**src/rtl/proc_fetch_seq.sv**
```systemverilog
// Instruction sequencer for proc_fsm: small program memory, in-order fetch/issue, done handshake.
// Optional WAIT timeout fault enabled by defining SEQ_TIMEOUT_EN.
module proc_fetch_seq #(
    parameter int unsigned DEPTH   = 16,
    parameter int unsigned DATA_W  = 8,
    parameter int unsigned TIMEOUT = 8,
    localparam int unsigned AW     = $clog2(DEPTH)
) (
    input  logic              clk,
    input  logic              rst_n,
    input  logic              prog_we,
    input  logic [AW-1:0]     prog_addr,
    input  logic [DATA_W+7:0] prog_data,
    input  logic              start,
    input  logic              done,
    output logic              w,
    output logic [1:0]        F,
    output logic [1:0]        Rx,
    output logic [1:0]        Ry,
    output logic [DATA_W-1:0] din,
    output logic [AW-1:0]     pc,
    output logic              busy,
    output logic              halted,
    output logic              err
);

    localparam int unsigned IW = DATA_W + 8;

    typedef enum logic [2:0] {StIdle, StFetch, StIssue, StWait, StHalt} state_e;

    state_e          state_q, state_d;
    logic [IW-1:0]   mem [DEPTH];
    logic [IW-1:0]   ir_q, ir_d;
    logic [AW-1:0]   pc_q, pc_d;
    logic            err_q, err_d;
    logic            ir_halt;
    logic            last_addr;
    logic            prog_open;
    logic            timed_out;

    assign ir_halt   = ir_q[DATA_W+1];
    assign last_addr = (pc_q == AW'(DEPTH - 1));
    assign prog_open = (state_q == StIdle) || (state_q == StHalt);

    // Program memory is never reset so a program survives rst_n.
    always_ff @(posedge clk) begin
        if (prog_we && prog_open) begin
            mem[prog_addr] <= prog_data;
        end
    end

`ifdef SEQ_TIMEOUT_EN
    localparam int unsigned CW = $clog2(TIMEOUT + 1);

    logic [CW-1:0] cnt_q, cnt_d;

    assign timed_out = (cnt_q == CW'(TIMEOUT - 1));

    // Cleared during ISSUE so the count starts at zero on the first WAIT cycle.
    always_comb begin
        cnt_d = cnt_q;
        if (state_q == StIssue) begin
            cnt_d = '0;
        end else if (state_q == StWait && !timed_out) begin
            cnt_d = cnt_q + 1'b1;
        end
    end

    always_ff @(posedge clk or negedge rst_n) begin
        if (!rst_n) begin
            cnt_q <= '0;
        end else begin
            cnt_q <= cnt_d;
        end
    end
`else
    logic unused_timeout;

    assign timed_out      = 1'b0;
    assign unused_timeout = ^TIMEOUT;
`endif

    always_comb begin
        state_d = state_q;
        pc_d    = pc_q;
        ir_d    = ir_q;
        err_d   = err_q;
        unique case (state_q)
            StIdle: begin
                if (start) begin
                    pc_d    = '0;
                    state_d = StFetch;
                end
            end
            StFetch: begin
                ir_d    = mem[pc_q];
                state_d = StIssue;
            end
            StIssue: begin
                state_d = StWait;
            end
            StWait: begin
                if (done) begin
                    if (ir_halt || last_addr) begin
                        state_d = StHalt;
                    end else begin
                        pc_d    = pc_q + 1'b1;
                        state_d = StFetch;
                    end
                end else if (timed_out) begin
                    err_d   = 1'b1;
                    state_d = StHalt;
                end
            end
            StHalt: begin
                if (start) begin
                    err_d   = 1'b0;
                    pc_d    = '0;
                    state_d = StFetch;
                end
            end
            default: begin
                state_d = StIdle;
            end
        endcase
    end

    always_ff @(posedge clk or negedge rst_n) begin
        if (!rst_n) begin
            state_q <= StIdle;
            pc_q    <= '0;
            ir_q    <= '0;
            err_q   <= 1'b0;
        end else begin
            state_q <= state_d;
            pc_q    <= pc_d;
            ir_q    <= ir_d;
            err_q   <= err_d;
        end
    end

    logic unused_reserved;
    assign unused_reserved = ir_q[DATA_W];

    assign w      = (state_q == StIssue);
    assign busy   = (state_q == StFetch) || (state_q == StIssue) || (state_q == StWait);
    assign halted = (state_q == StHalt);
    assign err    = err_q;
    assign pc     = pc_q;
    assign F      = ir_q[DATA_W+7:DATA_W+6];
    assign Rx     = ir_q[DATA_W+5:DATA_W+4];
    assign Ry     = ir_q[DATA_W+3:DATA_W+2];
    assign din    = ir_q[DATA_W-1:0];

endmodule
```
**config.mk**
```make
export PLATFORM = ihp-sg13g2
export DESIGN_NAME = proc_fetch_seq
export DESIGN_NICKNAME = d
export VERILOG_FILES = /design/src/rtl/proc_fetch_seq.sv
export SDC_FILE = /design/constraint.sdc
export NUM_CORES = 1
export LEC_CHECK = 0
export BUFFER_PORTS_ARGS = -buffer_cell sg13g2_buf_2
export CAP_MARGIN = 20
export CORE_UTILIZATION = 43
export DETAILED_ROUTE_END_ITERATION = 12
export GPL_TIMING_DRIVEN = 0
export SLEW_MARGIN = 20
export SYNTH_ARGS = -nofsm -noshare
export SYNTH_HDL_FRONTEND = slang
export SYNTH_SLANG_ARGS = --single-unit
```
**constraint.sdc**
```tcl
create_clock -name clk -period 1.86 [get_ports clk]
set_input_delay 0.186 -clock clk [delete_from_list [all_inputs] [get_ports clk]]
set_output_delay 0.186 -clock clk [all_outputs]
set_load 0.01 [all_outputs]
```
# Word level (Yosys, flattened, before mapping)
# Memories as Yosys holds them, arrays and structs flattened. A register that Yosys moved wholly into a read port is not among the register bits.
# Cells that the tools add are included.
# W data, S select, Z words.
# classes
mux	10
n_reduce_logical	11
eq_ne	8
addsub	1
# ops
op	n
$mux W4	3
$pmux W3 S4	1
$mux W3	3
$pmux W4 S2	1
$eq A3 B2 Y1 const B	2
$add A4 B1 Y4 const B	1
$eq A4 B4 Y1 const B	1
$logic_or A1 B1 Y1	4
$ne A2 B2 Y1 const B	2
$reduce_and A4 Y1	1
$eq A3 B1 Y1 const B	1
$eq A3 B3 Y1 const B	1
$logic_not A3 Y1	1
$mux W1	2
$ne A2 B1 Y1 const B	1
$reduce_and A2 Y1	1
$reduce_bool A2 Y1	1
$reduce_or A2 Y1	1
$logic_and A1 B1 Y1	1
$logic_not A1 Y1	1
# totals
regBits	7
ramBits	256
memories	1
input_bits	25
# mem_list
memory	words	word_bits	rd	rd_clocked_by_memory_dff	write_ports	line	text
mem	16	16	1	1	1	32	logic [IW-1:0] mem [DEPTH];

# Logic depth before layout (Yosys ltp)
# Gate-level depths: netlist of run 1.
# depth
ltp_word	5
mapped_depth	9
depth_no_buf	5

# Worst setup path before layout of run 1
# Ideal clock, no wire load.
# synth_path
kind	flip-flop to flip-flop
startpoint	reg state_q[1]
endpoint	mem mem[12][10] (netlist name)
setup_time_ps	122
arrival_time_ps	1135
path_stages_with_launch	9
t_required_ps	1738
slack_ps	603
cell_sequence	dfrbpq_1 -> buf_16 -> nor2_2 -> buf_8 -> nand4_1 -> buf_4 -> nor3_2 -> buf_8 -> mux2_1
# synth_between
elab_chain_cells	5
elab_cells_between_ends	6
cone_classes	eq/ne: 1; mux: 2; reduce/logical: 3
# synth_rtl
item	line	text
start, declared	31	state_e state_q, state_d;
start signal, assigned	130	state_q <= StIdle;
start signal, assigned	135	state_q <= state_d;
$eq A3 B3 Y1 or $logic_not A3 Y1 (tied branches)	43	assign prog_open = (state_q == StIdle) || (state_q == StHalt);
$logic_or A1 B1 Y1 *	43	
$logic_and A1 B1 Y1 *	47	if (prog_we && prog_open) begin
$mux W1 *	47	
$mux W1 (not written as such) *	48	mem[prog_addr] <= prog_data;
end, declared	32	
# Mark *: on every way between the ends. The rest lies on a longest branch, timed or not.

# Worst setup path in the final report of run 1
# layout_path
startpoint	reg pc_q[0] (netlist: pc[0])
endpoint	reg pc_q[2] (netlist: pc[2])
# layout_between
elab_chain_cells	4
elab_cells_between_ends	8
cone_classes	add/sub: 1; eq/ne: 2; mux: 3; reduce/logical: 2
# layout_rtl
item	line	text
start, declared	34	logic [AW-1:0] pc_q, pc_d;
start signal, assigned	136	pc_q <= pc_d;
$add A4 B1 Y4 or $eq A4 B4 Y1 (tied branches)	107, 42	
$mux W4 or $logic_or A1 B1 Y1 (tied branches)	104	if (ir_halt || last_addr) begin
$mux W4 or $ne A2 B2 Y1 (tied branches)	--	
$pmux W4 S2 or $reduce_and A4 Y1 (tied branches)	--	
# Several ways; a longest one is shown, not always the timed one. The select of a mux whose other input is x is not followed.
# A chain may end at the register's enable or synchronous reset.

==> summary.txt, run 1 <==
Run status
  – Status: complete, no violations

Setup path
  – Worst setup SP type: register
  – Worst R2R Setup Slack: 100 ps
  – Top cell by count, worst path: buf_2
  – Worst Path Required: 2030 ps
  – Crit. End Element: register
  – Slowest cell on the critical path: buf_1
  – Top delay family on crit path: buffers and inverters
  – Reg2reg path depth: 9
  – Critical Path Stages: 9
  – Max Fanout on Critical Path: 8
  – CP peak stage delay: 270 ps
  – WP data arrival: 1930 ps
  – RR Startpoint: pc[0]
  – Worst R2R End: pc[2]
  – CP Class: register to register
  – Crit path buf inv count: 5
  – Critical path cell sequence: buf_2 > buf_2 > buf_2 > buf_2 > buf_1 > nand3_1 > nor3_1 > a21oi_1 > o21ai_1

Synth
  – Leading post-synthesis cells by cell area: dfrbpq_1 58%, mux2_1 21%, mux4_1 10%
  – Synth cell types: 31
  – Post-synthesis sequential area ratio: 58.3%
  – Area share of the largest cell type after synthesis: 58.3%
  – Mapped Cells: 818
  – Synth area leader: dfrbpq_1
  – Synthesis Warnings: 1
  – Mapped Area: 22000 um2
  – Synthesized flop and latch total: 262
  – Syn avg cell area: 26.9 um2
  – Synth Flop Type: dfrbpq_1

CTS
  – Root Buffer: buf_8
  – Clock Pin Slew Worst Setup and Hold Paths: 20 ps
  – TritonCTS buffer count: 42
  – Max clock buf depth: 3
  – CTS H-tree lvls: 3
  – CTS tree: built
  – Clk sinks: 262
  – Clk Latency, worst-skew pair: 300 ps
  – Hold buffers post-CTS: 0

Global route
  – Number of global-route vias before repair: 7706
  – GRT Total Usage: 8.04%
  – First-pass GRT wire length: 61300 um
  – Final global-route overflow total: 0
  – Initial antenna violation count: 0
  – Largest net degree at the start of global routing: 9

Power and ir drop
  – Power per Cell Area: 699 nW/um2
  – Int Pwr: 15100 uW
  – Seq pwr share: 52.0%
  – Worst vdd ir: 6.05 mV
  – P_sw: 3610 uW
  – Comb power frac: 20.4%
  – Lkg Pwr: 1.67 uW
  – Switch share: 19.3%
  – Clock power frac: 27.7%
  – Design Power: 18700 uW

Detailed routing
  – Vias: 7195
  – Metal4 WL: 1300 um
  – TritonRoute pass-1 iters: 4
  – Via density: 5.90
  – DR iter-0 viols: 331
  – Metal2 wire length: 22900 um
  – Post-DR wirelength/cell: 34.3 um
  – WL final: 41800 um
  – Routed Antenna Nets: 0
  – DR WL Metal3: 17600 um
  – DRC violations left: 0

Cells and area
  – Fin area: 26800 um2
  – Nets@finish: 1239
  – Share of layout cells above drive strength 1: 13.1%
  – Filler Cell Count: 2587
  – Area Overhead vs Synth: 21.5%
  – # diodes: 0
  – Post-Layout Cell Count: 1220

Timing
  – Clock skew: 7.80 ps
  – Final period util: 94.5%
  – Setup WS post-layout: 103 ps
  – Final Setup Violations: 0
  – Min Hold Slack: 103 ps
  – RSZ-0062 raised after global routing: no
  – Max-fanout violation count: 0
  – Tmin final: 1760 ps
  – Worst Tran Pin Value: 463 ps
  – Hold Vio Cnt, Final: 0
  – Max Freq: 0.569 GHz
  – Slew headroom: 81.6%
  – Max-slew violations: 0

Floorplanning
  – Die height: 261 um
  – Die area: 68300 um2
  – Die Width: 261 um
  – Initial core utilization: 43.7%
  – CORE AREA: 50400 um2
  – I/O pins: 47
  – # rows: 59
  – Taps Inserted: 0

Place
  – Post-Place Cell Area: 24400 um2
  – Port Buffers: 25
  – Dpl cells: 1140
  – Detail Placement HPWL: 32400 um
  – Routability cong.: 0.443
  – Setup WS pre-CTS: -400 ps

Flow run
  – Max-cap viol count: 0

Worst hold path
  – Min-delay worst type: input port to asynchronous set/reset pin
registers in the layout, summed over array words and instances (netlist names):
register  flops
state_q       3
pc            4
ir_q         15
mem         240
routing by layer:
layer	track usage, %	share of wire, %	vias up
Metal1	-	-	3798
Metal2	20.7	55	3282
Metal5	0	0.0024	-
Metal4	0.126	3.1	2
Metal3	12.2	42	113
power groups by stage:
stage | clock (uW) | sequential [uW] | combinational, uW
after global placement | 0 | 9790 | 3620
after CTS | 5220 | 9750 | 3850
final | 5180 | 9740 | 3810
after floorplan | 0 | 9620 | 2930
after detailed placement | 0 | 9820 | 3830
after global routing | 5410 | 9830 | 4080
layout make-up:
class,instances,area [um2],share of cell area [%]
plain buffers,102,1010,3.78
clock buffers,49,2030,7.57
clock inverters,1,7.26,0.0271
inverters,6,32.7,0.122
multi-input cells,446,8140,30.4
flip-flops and latches,262,12800,47.9
tie cells,241,1750,6.53
repair buffers,113,973,3.63
synthesized netlist by cell type (3+ instances only):
library cell and instances:
nor3_1 3, mux2_1 250, a21oi_1 23, buf_2 21, nor2_1 7, mux4_1 59, nand4_1 4, mux2_2 5
dfrbpq_1 262, and2_1 15, buf_4 15, inv_1 6, buf_1 60, nor2_2 10, buf_8 5, nor2b_1 3
o21ai_1 18, a22oi_1 17, nand2_1 8, nand2b_1 11, nand3_1 4
placed cells by master, fill, tap and decap left out, drive strengths merged, types with 2 or more instances in the layout:
cell and count:
and4 2, tiehi 240, nand2b 11, nand2 9, dfrbpq 262, mux2 255, o21ai 18, and2 15
nand3b 2, buf 264, nor3 4, nor2 17, nor2b 4, nand3 4, nand4 4, mux4 59
inv 7, a21oi 23, a22oi 17
through the flow:
step / TNS (ps) / util [%]
floorplan: 0 / -
global placement: 0 / 47.6
detailed placement: -24530 / 48.4
CTS: 0 / 52.7
global route: 0 / 53.1
finish: 0 / 53.1
what timing repair did:
action,in CTS,in global routing
setup buffers,5,25
gates resized for setup,22,7
setup endpoints to repair,143,102
pin swaps,4,7
worst max-delay path by stage:
stage	start	to	slack, ps
after global placement	pc[0]	ir_q[10]	270
after detailed placement	pc[0]	ir_q[6]	-400
final	pc[0]	pc[2]	100
after global routing	state_q[1]	mem[6][14]	7
after CTS	state_q[1]	mem[9][12]	8
after floorplan	state_q[1]	mem[12][10]	600
cells by family (layout without fill, tap and decap cells):
family / after synthesis / in the layout / share of synthesized area, %
other cells: 2 / 241 / 0.0659
flops: 262 / 262 / 58.3
buf+inv: 108 / 271 / 4.72
compound gates: 59 / 59 / 2.58
mux: 314 / 314 / 31.2
simple gates: 73 / 73 / 3.14
No activity file was read; power rests on OpenSTA's default activity.
==> run 2: changes to the inputs <==
==> constraint.sdc (replaced) <==
create_clock -name clk -period 1.86 [get_ports clk]
set_input_delay 0.093 -clock clk [delete_from_list [all_inputs] [get_ports clk]]
set_output_delay 0.093 -clock clk [all_outputs]
set_load 0.01 [all_outputs]
==> run 2 against run 1 <==
Final area increased by 0.12%. Non-clock buffer count up 2. Fmax rose by 0.35%. Highest routed layer unchanged. Power about the same. Via count down 0.24%. Critical path depth increased by 2. Clock-buffer cell count unchanged. Routed wire length is 0.11% lower. Combinational power is essentially flat. First-iteration DRC count increased by 11%. Critical path type unchanged. Hold slack lost 33 ps. Register-to-register slack barely moved.
==> summary.txt, run 2 (same netlist as run 1, synthesis figures left out) <==
Timing
  – Worst Tran Pin Value: 468 ps
  – Final Setup Violations: 0
  – Tmin final: 1750 ps
  – Max Freq: 0.571 GHz
  – Clock skew: 6.73 ps
  – Hold Vio Cnt, Final: 0
  – Setup_tns: 0 ps
  – Max-slew violations: 0
  – Max-fanout violation count: 0
  – RSZ-0062 raised after global routing: no
  – Slew headroom: 81.3%
  – Final period util: 94.1%

Cells and area
  – Share of layout cells above drive strength 1: 13.1%
  – Most common cell after layout, fill and taps aside: dfrbpq_1
  – # diodes: 0
  – Post-Layout Cell Count: 1222
  – Filler Cell Count: 2585
  – Fin area: 26800 um2
  – Area Overhead vs Synth: 21.7%
  – Most flops, register: mem
  – Nets@finish: 1241
  – Most frequent cells in the layout: 262 x dfrbpq_1, 250 x mux2_1, 240 x tiehi
  – Max reg flops: 240
  – Final Util: 53.2%
  – Area of the multi-input gates: 8140 um2
  – Area occupied by registers: 12800 um2

Power and ir drop
  – Lkg Pwr: 1.67 uW
  – Design Power: 18700 uW
  – Worst vdd ir: 6.04 mV
  – Power per Cell Area: 699 nW/um2

Floorplanning
  – CORE AREA: 50400 um2
  – I/O pins: 47
  – Initial core utilization: 43.7%
  – Taps Inserted: 0
  – Die area: 68300 um2
  – # rows: 59
  – Die Width: 261 um
  – Die height: 261 um

Place
  – Port Buffers: 25
  – Routability cong.: 0.443
  – Post-Place Cell Area: 24400 um2
  – Detail Placement HPWL: 32400 um
  – Dpl cells: 1140

Detailed routing
  – WL final: 41800 um
  – Vias: 7178
  – Via density: 5.87
  – Post-DR wirelength/cell: 34.2 um
  – Routed Antenna Nets: 0
  – DR iter-0 viols: 366
  – TritonRoute pass-1 iters: 4
  – DRC violations left: 0

Global route
  – Number of global-route vias before repair: 7717
  – First-pass GRT wire length: 61300 um
  – Largest net degree at the start of global routing: 9
  – Initial antenna violation count: 0
  – GRT Total Usage: 8.04%
  – Final global-route overflow total: 0

Run status
  – Status: complete, no violations

Setup path
  – Slowest cell on the critical path: dfrbpq_1
  – Top delay family on crit path: buffers and inverters
  – RR Startpoint: state_q[1]
  – Reg2reg path depth: 11
  – WP data arrival: 1930 ps
  – Top cell by count, worst path: buf_2
  – Max Fanout on Critical Path: 8
  – Worst R2R End: mem[6][12]
  – Worst setup SP type: register
  – Crit. End Element: register
  – CP Class: register to register
  – Crit path buf inv count: 7
  – Worst Path Required: 2040 ps
  – Worst R2R Setup Slack: 110 ps
  – Critical path cell sequence: buf_16 > buf_2 > nor2_2 > buf_8 > buf_2 > nand4_1 > buf_2 > nor2_2 > buf_8 > buf_2 > mux2_1
  – CP peak stage delay: 200 ps

Flow run
  – Max-cap viol count: 0

CTS
  – TritonCTS buffer count: 42
  – Clock Pin Slew Worst Setup and Hold Paths: 30 ps
  – CTS tree: built
  – CTS H-tree lvls: 3
  – Clk Latency, worst-skew pair: 300 ps
  – Root Buffer: buf_8
  – Clk sinks: 262
  – Max clock buf depth: 3

Worst hold path
  – Hold Path Sink: mem[15][6]
  – Hold Crit Start: prog_data[6]
  – Min-delay worst type: input port to register
  – Hold Path Depth: 2
==> run 2: per-layer routing <==
| layer | wire length (um) | up-vias | GRT usage, % |
|---|---|---|---|
| Metal4 | 980 | 2 | 0.126 |
| Metal1 | - | 3803 | - |
| Metal5 | 22 | - | 0 |
| Metal2 | 23200 | 3272 | 20.7 |
| Metal3 | 17500 | 101 | 12.2 |
==> run 2: repair_timing <==
action                     in CTS  in global routing
pin swaps                       4                  7
gates resized for setup        22                  7
gates cloned                    0                  0
setup buffers                   5                 25
hold endpoints to repair        2                  0
hold buffers                    2                  0
setup endpoints to repair     143                102
==> run 2: worst max-delay path by stage <==
stage	start	end	cells after the start
floorplan	state_q[1]	mem[12][10]	8
global placement	pc[0]	ir_q[10]	7
detailed placement	pc[0]	ir_q[6]	9
finish	state_q[1]	mem[6][12]	11
global route	state_q[1]	mem[6][14]	11
CTS	state_q[1]	mem[9][12]	11
==> run 2: layout make-up <==
type,count,share of cell area (%)
Clock inverter,1,0.0271
Inverter,6,0.122
Multi-Input combinational cell,446,30.4
Sequential cell,262,47.9
Clock buffer,49,7.56
Timing Repair Buffer,115,3.75
Tie cell,241,6.52
Buffer,102,3.78
==> run 2: report_power, final <==
group | switching, uW | internal (uW)
Sequential | 436 | 9300
Clock | 1710 | 3470
Combinational | 1470 | 2350
==> run 2: stage by stage <==
stage | hold WS (ps) | setup slack, ps
after CTS | 48.9 | 8.31
after detailed placement | 308 | -400
after global placement | 307 | 269
after global routing | 53.8 | 7.22
final | 70.2 | 109
after floorplan | 190 | 603
